### src/rtl/fetch_pc_control_if.sv
// Fetch sequencer control bundle: debug-unit run/step control, redirect/stall
// inputs from later stages, and the fetch address/status outputs.
interface fetch_pc_control_if #(
    parameter int LEN = 32
);
    logic           i_start;
    logic           i_mode;
    logic           i_step;
    logic           i_stall;
    logic           i_branch_taken;
    logic [LEN-1:0] i_branch_target;
    logic           i_jump;
    logic [LEN-1:0] i_jump_target;
    logic           i_halt_instr;
    logic [LEN-1:0] o_pc;
    logic [LEN-1:0] o_pc_plus4;
    logic           o_valid;
    logic           o_halted;
    logic [31:0]    o_cycle_count;

    modport master (
        output i_start, i_mode, i_step, i_stall, i_branch_taken, i_branch_target,
               i_jump, i_jump_target, i_halt_instr,
        input  o_pc, o_pc_plus4, o_valid, o_halted, o_cycle_count
    );

    modport slave (
        input  i_start, i_mode, i_step, i_stall, i_branch_taken, i_branch_target,
               i_jump, i_jump_target, i_halt_instr,
        output o_pc, o_pc_plus4, o_valid, o_halted, o_cycle_count
    );
endinterface

### src/rtl/fetch_pc_control.sv
// PC register and fetch sequencer: selects branch/jump/stall/halt/sequential next
// PC on advance cycles, gated by debug-unit continuous-run or single-step control.
module fetch_pc_control #(
    parameter int LEN = 32,
    parameter int INC = 4
) (
    input  logic              i_clk,
    input  logic              i_reset,
    fetch_pc_control_if.slave bus
);
    typedef enum logic [1:0] {IDLE, RUN, STEP, HALTED} state_t;

    localparam logic [LEN-1:0] ALIGN_MASK = ~LEN'(3);

    state_t         state_q, state_d;
    logic [LEN-1:0] pc_q, pc_d;
    logic           halted_q, halted_d;
    logic [31:0]    cnt_q, cnt_d;
    logic           adv;

    assign adv = (state_q == RUN) || ((state_q == STEP) && bus.i_step);

    always_comb begin
        state_d  = state_q;
        pc_d     = pc_q;
        halted_d = halted_q;
        cnt_d    = cnt_q;
        if (state_q == IDLE) begin
            if (bus.i_start) state_d = bus.i_mode ? STEP : RUN;
        end else if (adv) begin
            cnt_d = cnt_q + 32'd1;
            // Redirects flush the HALT; a stall defers it to the next advance.
            if (bus.i_branch_taken) begin
                pc_d = bus.i_branch_target & ALIGN_MASK;
            end else if (bus.i_jump) begin
                pc_d = bus.i_jump_target & ALIGN_MASK;
            end else if (bus.i_stall) begin
                pc_d = pc_q;
            end else if (bus.i_halt_instr) begin
                state_d  = HALTED;
                halted_d = 1'b1;
            end else begin
                pc_d = pc_q + LEN'(INC);
            end
        end
    end

    always_ff @(posedge i_clk or posedge i_reset) begin
        if (i_reset) begin
            state_q  <= IDLE;
            pc_q     <= '0;
            halted_q <= 1'b0;
            cnt_q    <= '0;
        end else begin
            state_q  <= state_d;
            pc_q     <= pc_d;
            halted_q <= halted_d;
            cnt_q    <= cnt_d;
        end
    end

    assign bus.o_pc          = pc_q;
    assign bus.o_pc_plus4    = pc_q + LEN'(INC);
    assign bus.o_valid       = adv;
    assign bus.o_halted      = halted_q;
    assign bus.o_cycle_count = cnt_q;
endmodule

### src/flat_wrapper.sv
// flat-port wrapper written by rule: the top's interface ports become plain ports
module fetch_pc_control_flat 
#(
    parameter int LEN = 32,
    parameter int INC = 4
)
  (i_clk, i_reset, bus_i_start, bus_i_mode, bus_i_step, bus_i_stall, bus_i_branch_taken, bus_i_branch_target, bus_i_jump, bus_i_jump_target, bus_i_halt_instr, bus_o_pc, bus_o_pc_plus4, bus_o_valid, bus_o_halted, bus_o_cycle_count);
  fetch_pc_control_if #(.LEN(LEN)) bus_i ();
  input  logic i_clk;
  input  logic i_reset;
  input wire logic [$bits(bus_i.i_start)-1:0] bus_i_start;
  input wire logic [$bits(bus_i.i_mode)-1:0] bus_i_mode;
  input wire logic [$bits(bus_i.i_step)-1:0] bus_i_step;
  input wire logic [$bits(bus_i.i_stall)-1:0] bus_i_stall;
  input wire logic [$bits(bus_i.i_branch_taken)-1:0] bus_i_branch_taken;
  input wire logic [$bits(bus_i.i_branch_target)-1:0] bus_i_branch_target;
  input wire logic [$bits(bus_i.i_jump)-1:0] bus_i_jump;
  input wire logic [$bits(bus_i.i_jump_target)-1:0] bus_i_jump_target;
  input wire logic [$bits(bus_i.i_halt_instr)-1:0] bus_i_halt_instr;
  output wire logic [$bits(bus_i.o_pc)-1:0] bus_o_pc;
  output wire logic [$bits(bus_i.o_pc_plus4)-1:0] bus_o_pc_plus4;
  output wire logic [$bits(bus_i.o_valid)-1:0] bus_o_valid;
  output wire logic [$bits(bus_i.o_halted)-1:0] bus_o_halted;
  output wire logic [$bits(bus_i.o_cycle_count)-1:0] bus_o_cycle_count;
  assign bus_i.i_start = bus_i_start;
  assign bus_i.i_mode = bus_i_mode;
  assign bus_i.i_step = bus_i_step;
  assign bus_i.i_stall = bus_i_stall;
  assign bus_i.i_branch_taken = bus_i_branch_taken;
  assign bus_i.i_branch_target = bus_i_branch_target;
  assign bus_i.i_jump = bus_i_jump;
  assign bus_i.i_jump_target = bus_i_jump_target;
  assign bus_i.i_halt_instr = bus_i_halt_instr;
  assign bus_o_pc = bus_i.o_pc;
  assign bus_o_pc_plus4 = bus_i.o_pc_plus4;
  assign bus_o_valid = bus_i.o_valid;
  assign bus_o_halted = bus_i.o_halted;
  assign bus_o_cycle_count = bus_i.o_cycle_count;
  fetch_pc_control #(.LEN(LEN), .INC(INC)) u_core (.i_clk(i_clk), .i_reset(i_reset), .bus(bus_i));
endmodule
### config.mk
export PLATFORM = asap7
export DESIGN_NAME = fetch_pc_control_flat
export DESIGN_NICKNAME = d
export VERILOG_FILES = /design/src/rtl/fetch_pc_control_if.sv /design/src/rtl/fetch_pc_control.sv /design/src/flat_wrapper.sv
export SDC_FILE = /design/constraint.sdc
export NUM_CORES = 1
export LEC_CHECK = 0
export ABC_AREA = 0
export CAP_MARGIN = 10
export CORE_MARGIN = 1
export CORE_UTILIZATION = 28
export CORNER = WC
export CTS_BUF_LIST = BUFx16f_ASAP7_75t_R
export CTS_CLUSTER_SIZE = 10
export DETAILED_ROUTE_END_ITERATION = 6
export DONT_BUFFER_PORTS = 1
export PLACE_DENSITY = 0.5
export SLEW_MARGIN = 30
export SYNTH_ARGS = -nofsm -noshare
export SYNTH_HDL_FRONTEND = slang
export SYNTH_SLANG_ARGS = --single-unit
### constraint.sdc
# times in ps, capacitances in fF
create_clock -name i_clk -period 771 [get_ports i_clk]
set_input_delay 0 -clock i_clk [delete_from_list [all_inputs] [get_ports i_clk]]
set_output_delay 0 -clock i_clk [all_outputs]
set_load 1 [all_outputs]
### asap7_excerpts/config.mk
# Excerpt of asap7/config.mk
# The design's config.mk overrides what is set with ?=.
export DONT_USE_CELLS          = *x1p*_ASAP7* *xp*_ASAP7*
export DONT_USE_CELLS          += SDF* ICG*
export IO_PLACER_H             ?= M4
export IO_PLACER_V             ?= M5
export MIN_ROUTING_LAYER       ?= M2
export MIN_CLK_ROUTING_LAYER   ?= M4
export MAX_ROUTING_LAYER       ?= M7
### asap7_excerpts/tech.lef
# Excerpt of asap7/lef/asap7_tech_1x_201209.lef
LAYER M1
  TYPE ROUTING ;
  DIRECTION VERTICAL ;
  PITCH 0.036 ;
  WIDTH 0.018 ;
END M1
LAYER M2
  TYPE ROUTING ;
  DIRECTION HORIZONTAL ;
  WIDTH 0.018 ;
  PITCH 0.045 0.036 ;
END M2
LAYER M3
  TYPE ROUTING ;
  DIRECTION VERTICAL ;
  PITCH 0.036 ;
  WIDTH 0.018 ;
END M3
LAYER M4
  TYPE ROUTING ;
  DIRECTION HORIZONTAL ;
  PITCH 0.048 ;
  WIDTH 0.024 ;
END M4
LAYER M5
  TYPE ROUTING ;
  DIRECTION VERTICAL ;
  PITCH 0.048 ;
  WIDTH 0.024 ;
END M5
LAYER M6
  TYPE ROUTING ;
  DIRECTION HORIZONTAL ;
  PITCH 0.064 ;
  WIDTH 0.032 ;
END M6
LAYER M7
  TYPE ROUTING ;
  DIRECTION VERTICAL ;
  PITCH 0.064 ;
  WIDTH 0.032 ;
  TYPE ROUTING ;
  DIRECTION VERTICAL ;
END M7
# Excerpt of asap7/lef/asap7sc7p5t_28_R_1x_220121a.lef
SITE asap7sc7p5t
  CLASS CORE ;
  SIZE 0.054 BY 0.270 ;
END asap7sc7p5t
### asap7_excerpts/setRC.tcl
# Excerpt of asap7/setRC.tcl
# kohm/um and fF/um, for estimates until the routed wires are extracted.
set_layer_rc -layer M2 -resistance 4.62311E-02 -capacitance 1.84542E-01
set_layer_rc -layer M3 -resistance 3.63251E-02 -capacitance 1.53955E-01
set_layer_rc -layer M4 -resistance 2.03083E-02 -capacitance 1.89434E-01
set_layer_rc -layer M5 -resistance 1.93005E-02 -capacitance 1.71593E-01
set_layer_rc -layer M6 -resistance 1.18619E-02 -capacitance 1.76146E-01
set_layer_rc -layer M7 -resistance 1.25311E-02 -capacitance 1.47030E-01
set_wire_rc -signal -resistance 3.23151E-02 -capacitance 1.73323E-01
set_wire_rc -clock -resistance 5.13971E-02 -capacitance 1.44549E-01
### asap7_excerpts/cells.lib
/* An excerpt, not the whole library; the values are those that the flow read. It holds, for a
   selection of cell families, the type with the most total area after synthesis of run 1. It also
   covers part of the worst setup path after layout of run 1. Delay tables are given for some arcs
   of that path, cut to the rows and columns near its slews and loads. Where several tables fit an
   arc's edges, the slowest sets its delay; tables that set no delay on this path are left out.
   Further tables are examples, with their first few index points only. All files have the units and
   conditions of the first. Everything else is left out. */
/* asap7/lib/NLDM/asap7sc7p5t_INVBUF_RVT_SS_nldm_220122.lib.gz */
library (asap7sc7p5t_INVBUF_RVT_SS_nldm_211120) {
  delay_model : table_lookup;
  capacitive_load_unit (1,ff);
  leakage_power_unit : "1pW";
  time_unit : "1ps";
  voltage_unit : "1V";
  nom_temperature : 100;
  nom_voltage : 0.63;
  operating_conditions (PVT_0P63V_100C) {
    process : 1;
    temperature : 100;
    voltage : 0.63;
  }
  lu_table_template (delay_template_7x7_x1) {
    variable_1 : input_net_transition;
    variable_2 : total_output_net_capacitance;
  }
  cell (BUFx2_ASAP7_75t_R) {
    area : 0.0729;
    pin (Y) {
      direction : output;
      function : "A";
      max_capacitance : 92.16;
      timing () {
        related_pin : "A";
        timing_sense : positive_unate;
        timing_type : combinational;
        cell_rise (delay_template_7x7_x1) {
          index_1 ("20, 40, 80");
          index_2 ("1.44, 2.88");
          values ( \
            "29.897, 35.1704", \
            "36.702, 41.9959", \
            "46.8935, 52.3365" \
          );
        }
      }
    }
    pin (A) {
      direction : input;
      capacitance : 0.5065;
      rise_capacitance : 0.5065;
      fall_capacitance : 0.506375;
    }
  }
}
/* asap7/lib/NLDM/asap7sc7p5t_SEQ_RVT_SS_nldm_220123.lib */
library (asap7sc7p5t_SEQ_RVT_SS_nldm_220123) {
  lu_table_template (delay_template_7x7) {
    variable_1 : input_net_transition;
    variable_2 : total_output_net_capacitance;
  }
  power_lut_template (passive_power_template_7x1) {
    variable_1 : input_transition_time;
  }
  cell (DFFASRHQNx1_ASAP7_75t_R) {
    area : 0.37908;
    leakage_power () {
      value : 4004.39;
    }
    pin (QN) {
      direction : output;
      function : "IQN";
      max_capacitance : 46.08;
      timing () {
        related_pin : "CLK";
        timing_sense : non_unate;
        timing_type : rising_edge;
        cell_fall (delay_template_7x7) {
          index_1 ("5, 10, 20");
          index_2 ("2.88, 5.76, 11.52");
          values ( \
            "103.894, 124.444, 157.11", \
            "105.75, 126.286, 158.988", \
            "109.433, 129.978, 162.66" \
          );
        }
      }
    }
    pin (CLK) {
      direction : input;
      capacitance : 0.433982;
      rise_capacitance : 0.433982;
      fall_capacitance : 0.433396;
      internal_power () {
        when : "(!D * !RESETN * !SETN * !QN)";
        rise_power (passive_power_template_7x1) {
          index_1 ("5, 10, 20");
          values ( \
            "0.212268, 0.210696, 0.208206" \
          );
        }
      }
    }
    pin (D) {
      direction : input;
      capacitance : 0.527811;
      rise_capacitance : 0.527811;
      fall_capacitance : 0.521693;
    }
    pin (RESETN) {
      direction : input;
      capacitance : 0.704025;
      rise_capacitance : 0.704025;
      fall_capacitance : 0.701066;
    }
    pin (SETN) {
      direction : input;
      capacitance : 1.02641;
      rise_capacitance : 1.02641;
      fall_capacitance : 1.0259;
    }
    ff (IQN,IQNN) {
      clear : "!SETN";
      clocked_on : "CLK";
      next_state : "!D";
      preset : "!RESETN";
    }
  }
}
/* asap7/lib/NLDM/asap7sc7p5t_SIMPLE_RVT_SS_nldm_211120.lib.gz */
library (asap7sc7p5t_SIMPLE_RVT_SS_nldm_211120) {
  lu_table_template (delay_template_7x7_x1) {
    variable_1 : input_net_transition;
    variable_2 : total_output_net_capacitance;
  }
  cell (OR3x1_ASAP7_75t_R) {
    area : 0.08748;
    leakage_power () {
      value : 1201.74;
    }
    pin (Y) {
      direction : output;
      function : "(A) + (B) + (C)";
      max_capacitance : 46.08;
    }
    pin (A) {
      direction : input;
      capacitance : 0.549179;
      rise_capacitance : 0.549179;
      fall_capacitance : 0.548439;
    }
    pin (B) {
      direction : input;
      capacitance : 0.510903;
      rise_capacitance : 0.504309;
      fall_capacitance : 0.510903;
    }
    pin (C) {
      direction : input;
      capacitance : 0.511424;
      rise_capacitance : 0.50249;
      fall_capacitance : 0.511424;
    }
  }
  cell (OR5x1_ASAP7_75t_R) {
    area : 0.11664;
    pin (Y) {
      direction : output;
      function : "(A) + (B) + (C) + (D) + (E)";
      max_capacitance : 46.08;
      timing () {
        related_pin : "A";
        timing_sense : positive_unate;
        timing_type : combinational;
        cell_fall (delay_template_7x7_x1) {
          index_1 ("40, 80, 160");
          index_2 ("0.72, 1.44, 2.88");
          values ( \
            "65.0015, 72.0665, 83.26", \
            "74.7448, 81.8318, 93.0257", \
            "88.8485, 96.0109, 107.477" \
          );
        }
      }
    }
    pin (A) {
      direction : input;
      capacitance : 0.483058;
      rise_capacitance : 0.483058;
      fall_capacitance : 0.480976;
    }
    pin (B) {
      direction : input;
      capacitance : 0.434739;
      rise_capacitance : 0.428503;
      fall_capacitance : 0.434739;
    }
    pin (C) {
      direction : input;
      capacitance : 0.433194;
      rise_capacitance : 0.425076;
      fall_capacitance : 0.433194;
    }
    pin (D) {
      direction : input;
      capacitance : 0.434474;
      rise_capacitance : 0.424912;
      fall_capacitance : 0.434474;
    }
    pin (E) {
      direction : input;
      capacitance : 0.47167;
      rise_capacitance : 0.461119;
      fall_capacitance : 0.47167;
    }
  }
  cell (XNOR2x2_ASAP7_75t_R) {
    area : 0.16038;
    leakage_power () {
      value : 3279.96;
    }
    pin (Y) {
      direction : output;
      function : "(A * B) + (!A * !B)";
      max_capacitance : 92.16;
      timing () {
        related_pin : "B";
        timing_sense : negative_unate;
        timing_type : combinational;
        when : "!A";
        cell_rise (delay_template_7x7_x1) {
          index_1 ("20, 40");
          index_2 ("1.44, 2.88");
          values ( \
            "46.7809, 52.0103", \
            "52.4053, 57.6436" \
          );
        }
      }
    }
    pin (A) {
      direction : input;
      capacitance : 0.902191;
      rise_capacitance : 0.901377;
      fall_capacitance : 0.902191;
    }
    pin (B) {
      direction : input;
      capacitance : 0.858791;
      rise_capacitance : 0.858791;
      fall_capacitance : 0.773648;
    }
  }
}
* Use of the excerpt's cells after synthesis of run 1
** Instances and area
- DFFASRHQNx1 :: number 65, area 24.640 um2
- XNOR2x2 :: number 46, area 7.377 um2
- OR3x1 :: number 49, area 4.287 um2
- BUFx2 :: number 33, area 2.406 um2
- OR5x1 :: number 8, area 0.933 um2
- other types (29) :: number 277, area 24.144 um2
- total :: number 478, area 63.788 um2

* Worst setup path after layout of run 1, arc by arc
Extracted parasitics: loads include the wires, and delays are computed at the effective capacitance, not at the whole load.
** Start of the path
- Kind :: register to register
- Clock arrival at the launching flip-flop :: 64.6 ps
** Arc by arc
- DFFASRHQNx1 :: pins CLK to QN, edges rise to fall, wire delay to the input 0.0 ps, input transition 13.9 ps, load 5.97 fF, cell delay 128.5 ps
- OR5x1 :: pins A to Y, edges fall to fall, wire delay to the input 1.0 ps, input transition 91.3 ps, load 2.26 fF, cell delay 90.1 ps
- OR3x2 :: pins A to Y, edges fall to fall, wire delay to the input 0.3 ps, input transition 44.3 ps, load 12.29 fF, cell delay 94.8 ps
- OR3x2 :: pins B to Y, edges fall to fall, wire delay to the input 2.1 ps, input transition 80.3 ps, load 3.28 fF, cell delay 77.2 ps
- OR3x1 :: pins C to Y, edges fall to fall, wire delay to the input 0.1 ps, input transition 34.0 ps, load 2.32 fF, cell delay 59.7 ps
- XNOR2x2 :: pins B to Y, edges fall to rise, wire delay to the input 0.6 ps, input transition 36.7 ps, load 2.12 fF, cell delay 53.9 ps
- AO32x1 :: pins A2 to Y, edges rise to rise, wire delay to the input 0.1 ps, input transition 24.8 ps, load 0.62 fF, cell delay 36.9 ps
- BUFx2 :: pins A to Y, edges rise to rise, wire delay to the input 0.0 ps, input transition 20.2 ps, load 0.66 fF, cell delay 27.1 ps
** End of the path
- Arrival :: 637.1 ps
- Data required time :: 806.0 ps
- Setup slack :: 169.0 ps

==> metrics.cfg, run 1 <==
[job]
maxCapViolCount=0

[cells_and_area]
fill_cells=1051
antennaDiodeCount=0
drive_above_1_share_pct=38.9
final_cells=707
fin_util_pct=34.0
multiInputGateArea_sq_um=33.3
regArea_sq_um=24.6
finish.instance_area_sq_um=76.2
final_nets=666
syn_to_final_growth_pct=19.4

[sta]
finalHoldViolCount=0
tns_ps=0
fin_crit_ps=602
fin_worst_skew_ps=5.26
tightest_slew_ps=203
slew_violations=0
fmax_mhz=1660
final.period_utilization_pct=78.1
fin_ws_ps=169
setup_violations=0
slew_headroom_pct=36.6
grt_setup_unrepaired=false

[pwr]
cellLeakagePower_nw=812
peakVddDrop_mv=1.14
powerDensity_nw_per_um2=2710

[synth]
synth_top_cell_by_area=DFFASRHQNx1
avgSynthCellArea_sq_um=0.133
synthCells=478
synthTopCellsByArea=DFFASRHQNx1, XNOR2x2, OR3x1, AO21x1, INVx1
ys_types=34
synth_seq_cells=65
yosysTopAreaCellShare_pct=38.6
synth_area_sq_um=63.8
yosys_warnings=1
ys_seq_area_share_pct=38.6

[floorplan]
io-pin-count=171
initial_core_util_pct=28.5
die-area_sq_um=292
rows=55
die_w_microns=17.1
coreArea_sq_um=224
die_y_microns=17.1

[grt]
grt_max_degree=36
grt_pass1_wl_microns=2570
gr-usage-all-layers_pct=7.19
first_global_vias=4658
grt_remaining_overflow=0

[run_status]
outcome=complete, no violations

[setup_path]
critPathArrivalTime_ps=637
cp_max_fo=14
setup.worst_path.class=flip-flop to flip-flop
crit_path_top_delay_cell=DFFASRHQNx1
cp_cell_sequence=OR5x1 -> OR3x2 -> OR3x2 -> OR3x1 -> XNOR2x2 -> AO32x1 -> BUFx2
crit_path_frequent_cell=OR3x2
crit_path_end_kind=flip-flop
startpoint=u_core.bus.o_pc[2]$_DFFE_PP0P_
crit_required_ps=806
critPathMaxStageDelay_ps=128
cp-start-kind=flip-flop
r2r_start=u_core.bus.o_pc[2]$_DFFE_PP0P_

[clock_network]
htreeDepth=3
clkSlewWorstSetupHoldPaths_ps=14
cts_tree=done
cts_buffers=9
insertion_delay_ps=66
cts.sinks=65
cts-root-buf=BUFx16f
holdBufCountCts=60
cts_buffer_depth=2
ctsResizeCount=0
cts_setup_buffers=0

[worst_hold_path]
hold_path_startpoint=bus_i_branch_target[2]
hold_class=input port to flip-flop

[route]
wl_per_cell_microns=2.44
finalWirelength_microns=1730
num_vias=4798
drt_first_iter_violations=92
route.detailed.drc=0
via_per_inst=6.79
antenna_left=0
first_pass_iters=4

[place]
place_inst=632
place_congestion=0.553
dpl_cell_area_sq_um=68.5
portBuffers=0
dp_hpwl_microns=1310
post-place-ws_ps=188

[flip-flops by register name (all words and copies together) (netlist names)]
register / count
u_core.bus.o_halted: 1
u_core.bus.o_pc: 30
u_core.bus.o_cycle_count: 32
u_core.state_q: 2
[worst max-delay path: cells and delay by family, from the launching register on]
| family | cells | cell delay, ps |
|---|---|---|
| xor+xnor | 1 | 54 |
| compound gates | 1 | 37 |
| buf+inv | 1 | 27 |
| simple gates | 4 | 322 |
| flops | 1 | 128 |
[per-layer routing]
layer	up-vias	GRT usage [%]	wire length (microns)
M1	1739	-	-
M2	2629	14.4	600
M3	360	13.9	771
M4	70	4.98	277
M5	0	2.18	77
M6	0	0	0
M7	-	0	0
[cell usage after synthesis]
master       count
INVx1           74
DFFASRHQNx1     65
OR3x1           49
XNOR2x2         46
AO21x1          37
BUFx2           33
AND2x2          28
OR2x2           21
OA211x2         18
OA21x2          18
OR4x1           15
NAND2x1         14
OAI21x1          8
OR5x1            8
AO22x1           5
NOR2x1           5
AOI21x1          4
OR3x2            4
XNOR2x1          4
AND3x1           3
AO211x2          3
AO221x1          2
AOI211x1         2
OR4x2            2
AO222x2          1
AO32x1           1
BUFx6f           1
OA222x2          1
OA22x2           1
OR2x4            1
OR3x4            1
TIEHIx1          1
TIELOx1          1
XOR2x2           1
[kinds of logic after synthesis]
family	after synthesis	share of synthesized area [%]
AND/OR/NAND/NOR	151	21.7
buffers and inverters	108	9.07
flip-flops	65	38.6
AO/OA/AOI/OAI	101	17.5
XOR/XNOR	51	12.9
other	2	0.137
[where the power goes]
part	switching (mW)	internal, mW	leakage, nW
Combinational	0.0171	0.0172	570
Sequential	0.00445	0.0676	174
Clock	0.0349	0.0640	67.9
[layout make-up]
class                      instances  area share (%)
multi-input combinational        303            43.7
sequential                        65            32.4
timing repair buffer              71            7.24
inverter                          74            4.29
tap                              110            4.21
tie                               69            3.96
clock buffer                       9            3.79
clock inverter                     6           0.459
[cell usage in the layout (no fill, tap or decap), drive strengths merged, types with 14 or more instances in the layout]
cell type / instances
XNOR2: 50
TIEHI: 65
AND2: 28
NAND2: 14
OR4: 17
AO21: 37
OA21: 18
DFFASRHQN: 65
OA211: 18
INV: 80
BUF: 80
OR3: 54
OR2: 22
[through the flow]
| step | power (mW) | hold WS (ps) |
|---|---|---|
| floorplan | 0.102 | 21.7 |
| global placement | 0.103 | 21.2 |
| detailed placement | 0.104 | 21.5 |
| CTS | 0.208 | 0.770 |
| global route | 0.214 | 2.36 |
| finish | 0.206 | 4.31 |
[path summary, 6_finish.rpt]
check / end / slack, ps / cells past startpoint
setup / recovery: u_core.bus.o_pc[31]$_DFFE_PP0P_ / 169 / 7
hold / removal: u_core.bus.o_pc[2]$_DFFE_PP0P_ / 4 / 3
setup reg to reg: u_core.bus.o_pc[31]$_DFFE_PP0P_ / 169 / 7
hold reg to reg: u_core.state_q[1]$_DFFE_PP0P_ / 102 / 1
max in group asynchronous: u_core.bus.o_pc[21]$_DFFE_PP0P_ / 689 / 4
min in group asynchronous: u_core.bus.o_pc[8]$_DFFE_PP0P_ / 7 / 4
Note: power is estimated with default switching activity, not from simulation.
==> run 2, diff against run 1 <==
Clock period 771 ps to 630 ps, I/O delays scaled along.
==> run 2 against run 1 <==
Sequential power rose by 22%; maximum frequency increased by 4.7%; worst hold slack got worse by 0.88 ps; register-to-register slack worse by 110 ps; die area stayed put; largest cell class unchanged.
==> metrics.cfg, run 2 (synthesized netlist as in run 1, its figures left out) <==
[pwr]
combPwrFrac_pct=17.0  ; about the same
peakVddDrop_mv=1.77  ; +55%
power.internal_mw=0.182  ; +22%
clockPowerShare_pct=48.0  ; about the same
power_switching_mw=0.0695  ; +23%
p_seq_share_pct=34.9  ; -0.2 points
cellLeakagePower_nw=821  ; +1.1%
sw_frac_of_total_pct=27.5  ; +0.17 points
powerDensity_nw_per_um2=3300  ; +22%

[clock_network]
htreeDepth=3  ; unchanged
cts_buffers=9  ; unchanged
cts_setup_buffers=0  ; unchanged
insertion_delay_ps=65  ; about the same
clkSlewWorstSetupHoldPaths_ps=15  ; about the same
cts-root-buf=BUFx16f
cts.sinks=65  ; unchanged
cts_tree=done
holdBufCountCts=63  ; +5.0%
cts_buffer_depth=2  ; unchanged

[floorplan]
die_w_microns=17.1  ; unchanged
initial_core_util_pct=28.5  ; unchanged
coreArea_sq_um=224  ; unchanged
die_y_microns=17.1  ; unchanged
io-pin-count=171  ; unchanged
rows=55  ; unchanged
die-area_sq_um=292  ; unchanged

[setup_path]
crit_path_top_delay_cell=DFFASRHQNx1
crit_required_ps=666  ; -140 ps
cp_max_fo=9  ; -5
setup.worst_path.class=flip-flop to flip-flop
cp-start-kind=flip-flop
critPathMaxStageDelay_ps=115  ; -13 ps
r2r_slack_ps=55  ; -114 ps
crit_path_end_kind=flip-flop
crit_path_frequent_cell=OR3x2
cp_cell_sequence=OR5x1 -> OR3x2 -> OR3x2 -> OR3x1 -> XNOR2x2 -> AO32x1 -> BUFx2
critPathArrivalTime_ps=611  ; -27 ps

[sta]
slew_headroom_pct=47.2  ; +11 points
final.period_utilization_pct=91.2  ; +13 points
tns_ps=0  ; unchanged
fin_worst_skew_ps=4.74  ; -0.520 ps
fin_crit_ps=575  ; -27.2 ps
tightest_slew_ps=169  ; -33.9 ps
fin_ws_ps=55.2  ; -114 ps
fmax_mhz=1740  ; +4.7%
finalHoldViolCount=0  ; unchanged
setup_violations=0  ; unchanged
slew_violations=0  ; unchanged
grt_setup_unrepaired=false

[grt]
first_global_vias=4705  ; +1.0%
grt_remaining_overflow=0  ; unchanged
grt_pass1_wl_microns=2610  ; +1.7%
gr-usage-all-layers_pct=7.38  ; +0.18 points
grt_max_degree=42  ; +17%

[route]
wl_per_cell_microns=2.49  ; +2.1%
finalWirelength_microns=1770  ; +2.7%
first_pass_iters=4  ; unchanged
wl_m3_microns=800  ; +3.8%
route.detailed.drc=0  ; unchanged
via_per_inst=6.79  ; about the same
antenna_left=0  ; unchanged
num_vias=4827  ; +0.60%
wl_m4_microns=257  ; -7.2%
drt_first_iter_violations=67  ; -27%
dr.max_layer_used=M5
wl_m2_microns=637  ; +6.2%

[cells_and_area]
drive_above_1_share_pct=39.4  ; +0.57 points
fin_util_pct=34.2  ; +0.14 points
final_nets=670  ; +0.60%
antennaDiodeCount=0  ; unchanged
syn_to_final_growth_pct=19.9
final_cell_mix=INVx1, BUFx2, DFFASRHQNx1, TIEHIx1, OR3x1
fill_cells=1075  ; +2.3%
final_common_cell=INVx1
largest_register_ffs=32  ; unchanged

[place]
place_congestion=0.546  ; -1.2%
dp_hpwl_microns=1310  ; +0.11%
portBuffers=0  ; unchanged
post-place-ws_ps=73.8  ; -114 ps

[job]
maxCapViolCount=0  ; unchanged

[worst_hold_path]
hold_class=input port to flip-flop

[run_status]
outcome=complete, no violations

-- run 2: cell count changes in the layout (fill, tap and decap cells not counted), sizes merged --
cell	delta
BUF	+4
-- run 2: critical path, delay by kind of cell, from the launching register on --
kind | cells | cell delay, ps
compound gates | 1 | 37
xor+xnor | 1 | 53
buf+inv | 1 | 28
flops | 1 | 115
simple gates | 4 | 308
-- run 2: stage by stage --
| stage | power, mW | cell area [sq um] | hold slack [ps] | instances |
|---|---|---|---|---|
| after detailed placement | 0.127 | 68.4 | 23.7 | 631 |
| after global placement | 0.126 | 68.0 | 24.1 | 628 |
| final | 0.252 | 76.5 | 3.43 | 711 |
| after floorplan | 0.124 | 66.7 | 21.7 | 545 |
| after global routing | 0.262 | 76.5 | 0.502 | 711 |
| after CTS | 0.255 | 76.3 | 0.0304 | 709 |
-- run 2: layout make-up --
type / instances / area [sq um] / area share, %
multi-input cells: 303 / 33.3 / 43.5
flip-flops and latches: 65 / 24.6 / 32.2
repair buffers: 75 / 5.82 / 7.61
inverters: 74 / 3.27 / 4.27
well taps: 110 / 3.21 / 4.19
tie cells: 69 / 3.02 / 3.95
clock buffers: 9 / 2.89 / 3.78
clock inverters: 6 / 0.350 / 0.458
-- run 2: worst paths after layout --
| path | startpoint | to | cells past startpoint |
|---|---|---|---|
| max in group asynchronous | i_reset | u_core.bus.o_cycle_count[11]$_DFFE_PP0P_ | 5 |
| max | u_core.bus.o_pc[4]$_DFFE_PP0P_ | u_core.bus.o_pc[31]$_DFFE_PP0P_ | 7 |
| max reg2reg | u_core.bus.o_pc[4]$_DFFE_PP0P_ | u_core.bus.o_pc[31]$_DFFE_PP0P_ | 7 |
| min reg2reg | u_core.state_q[1]$_DFFE_PP0P_ | u_core.state_q[1]$_DFFE_PP0P_ | 1 |
| min in group asynchronous | i_reset | u_core.bus.o_pc[9]$_DFFE_PP0P_ | 5 |
| min | bus_i_branch_target[7] | u_core.bus.o_pc[7]$_DFFE_PP0P_ | 3 |
-- run 2: power groups by stage --
stage                     logic (mW)  registers, mW  clock network [mW]
final                         0.0430         0.0881               0.121
after global routing          0.0457         0.0884               0.128
after CTS                     0.0431         0.0881               0.124
after detailed placement      0.0372         0.0893                   0
after global placement        0.0373         0.0892                   0
after floorplan               0.0355         0.0888                   0
-- run 2: layer usage --
metal	track usage (%)	vias up
M1	-	1745
M2	15.5	2660
M3	14.1	355
M4	4.38	67
M5	2.28	0
M6	0	0
M7	0	-
==> run 3, diff against run 2 <==
Settings changed: CELL_PAD_IN_SITES_DETAIL_PLACEMENT set to 1, CELL_PAD_IN_SITES_GLOBAL_PLACEMENT set to 1, PLACE_DENSITY 0.5 to 0.59.
==> run 3 against run 2 <==
Flip-flop and latch count is the same; via count is 0.50% lower; register-to-register slack better by 5 ps; routed wire length grew 3.8%; global-route usage is 0.19 points higher; sequential power about the same; cell count down 0.98%; critical path type unchanged; critical endpoint unchanged; largest cell class unchanged.
==> metrics.cfg, run 3 (synthesized netlist as in run 1, its figures left out) <==
[place]
place_congestion=0.534  ; -2.2%
dp_hpwl_microns=1360  ; +3.8%
portBuffers=0  ; unchanged

[floorplan]
die_y_microns=17.1  ; unchanged
die-area_sq_um=292  ; unchanged
coreArea_sq_um=224  ; unchanged
rows=55  ; unchanged
io-pin-count=171  ; unchanged
die_w_microns=17.1  ; unchanged
initial_core_util_pct=28.5  ; unchanged

[pwr]
combPwrFrac_pct=17.0  ; about the same
power.internal_mw=0.182  ; about the same
cellLeakagePower_nw=804  ; -2.1%
power_mw=0.254  ; +0.47%
clockPowerShare_pct=48.2  ; +0.2 points
sw_frac_of_total_pct=27.8  ; +0.30 points
powerDensity_nw_per_um2=3340  ; +1.3%
p_seq_share_pct=34.7  ; -0.2 points
peakVddDrop_mv=1.39  ; -22%
power_switching_mw=0.0706  ; +1.6%

[setup_path]
crit_path_frequent_cell=OR3x2
setup.worst_path.class=flip-flop to flip-flop
crit_path_top_delay_cell=DFFASRHQNx1
cp-start-kind=flip-flop
cp_cell_sequence=OR5x1 -> OR3x2 -> OR3x2 -> OR3x1 -> XNOR2x2 -> AO32x1 -> BUFx2
critPathMaxStageDelay_ps=110  ; -5 ps
cp_max_fo=8  ; -1
crit_required_ps=662  ; -4 ps
crit_path_end_kind=flip-flop
critPathArrivalTime_ps=601  ; -9 ps

[run_status]
outcome=complete, no violations

[clock_network]
cts_buffers=9  ; unchanged
insertion_delay_ps=65  ; about the same
cts_tree=done
cts_setup_buffers=0  ; unchanged
cts-root-buf=BUFx16f
holdBufCountCts=59  ; -6.3%
cts_buffer_depth=2  ; unchanged
cts.sinks=65  ; unchanged
clkSlewWorstSetupHoldPaths_ps=15  ; about the same
htreeDepth=3  ; unchanged

[cells_and_area]
syn_to_final_growth_pct=18.9
multiInputGateArea_sq_um=33.3  ; unchanged
regArea_sq_um=24.6  ; unchanged
final_nets=663  ; -1.0%
fill_cells=1312  ; +22%
final_cell_mix=INVx1, DFFASRHQNx1, TIEHIx1
antennaDiodeCount=0  ; unchanged
fin_util_pct=33.9  ; -0.28 points
drive_above_1_share_pct=38.7  ; -0.71 points
final_common_cell=INVx1
largest_register_ffs=32  ; unchanged

[grt]
grt_max_degree=43  ; +2.4%
grt_remaining_overflow=0  ; unchanged
first_global_vias=4822  ; +2.5%
gr-usage-all-layers_pct=7.57  ; +0.19 points
grt_pass1_wl_microns=2680  ; +2.6%

[route]
num_vias=4803  ; -0.50%
wl_m4_microns=267  ; +3.9%
via_per_inst=6.82  ; +0.49%
drt_first_iter_violations=62  ; -7.5%
wl_m3_microns=845  ; +5.6%
wl_m2_microns=632  ; -0.78%
first_pass_iters=3  ; -1
wl_per_cell_microns=2.62  ; +4.9%
route.detailed.drc=0  ; unchanged
finalWirelength_microns=1840  ; +3.8%
antenna_left=0  ; unchanged

[sta]
fin_worst_skew_ps=4.90  ; +0.156 ps
fin_crit_ps=569  ; -5.47 ps
slew_headroom_pct=44.6  ; -2.5 points
fmax_mhz=1760  ; +0.96%
setup_violations=0  ; unchanged
tightest_slew_ps=177  ; +8.12 ps
grt_setup_unrepaired=false
slew_violations=0  ; unchanged
tns_ps=0  ; unchanged
final.period_utilization_pct=90.4  ; -0.87 points
holdWs_ps=4.52  ; +1.09 ps
finalHoldViolCount=0  ; unchanged

[job]
maxCapViolCount=0  ; unchanged

[worst_hold_path]
hold_class=input port to flip-flop

run 3: cell count changes in the layout (fill, tap and decap cells not counted):
cell,before,now
BUFx2,67,63
BUFx3,4,2
BUFx6f,4,2
BUFx5,0,1
INVx2,4,3
INVx3,2,3
run 3: layer usage:
metal / vias up / global-route usage, %
M4: 87 / 5.49
M7: - / 0
M6: 0 / 0
M1: 1733 / -
M3: 281 / 14.9
M5: 2 / 2.30
M2: 2700 / 14.6
run 3: power groups by stage:
stage	combinational (mW)	sequential, mW	clock (mW)
floorplan	0.0355	0.0888	0
global placement	0.0373	0.0892	0
detailed placement	0.0377	0.0893	0
CTS	0.0433	0.0881	0.124
global route	0.0457	0.0885	0.127
finish	0.0431	0.0881	0.122
run 3: layout make-up:
type / instances / share of cell area, %
timing repair buffer: 68 / 6.82
multi-input combinational: 303 / 43.9
inverter: 74 / 4.31
clock buffer: 9 / 3.81
sequential: 65 / 32.5
tie: 69 / 3.98
clock inverter: 6 / 0.481
tap: 110 / 4.23
run 3: final timing paths:
path                                           startpoint                                        to  slack [ps]  cells past startpoint
hold reg to reg             u_core.state_q[1]$_DFFE_PP0P_             u_core.state_q[1]$_DFFE_PP0P_         104                      1
setup reg to reg           u_core.bus.o_pc[8]$_DFFE_PP0P_           u_core.bus.o_pc[31]$_DFFE_PP0P_          61                      7
hold / removal                     bus_i_branch_target[2]            u_core.bus.o_pc[2]$_DFFE_PP0P_           5                      3
max in group asynchronous                         i_reset            u_core.bus.o_pc[8]$_DFFE_PP0P_         545                      4
min in group asynchronous                         i_reset  u_core.bus.o_cycle_count[25]$_DFFE_PP0P_           8                      4
setup / recovery           u_core.bus.o_pc[8]$_DFFE_PP0P_           u_core.bus.o_pc[31]$_DFFE_PP0P_          61                      7
run 3: per-stage QoR:
stage               setup WS (ps)  cell area, sq um  cells
global route                 51.5              75.8    704
floorplan                     107              66.7    545
finish                       60.7              75.8    704
global placement             80.2              68.0    628
CTS                          62.5              75.8    704
detailed placement           79.6              68.2    630
run 3: critical path, delay by kind of cell, from the launching register on:
| kind | cells | cell delay, ps |
|---|---|---|
| AOI/OAI and AO/OA | 1 | 37 |
| xor gates and xnor gates | 1 | 55 |
| and+or+nand+nor | 4 | 304 |
| buffers and inverters | 1 | 28 |
| DFF | 1 | 110 |
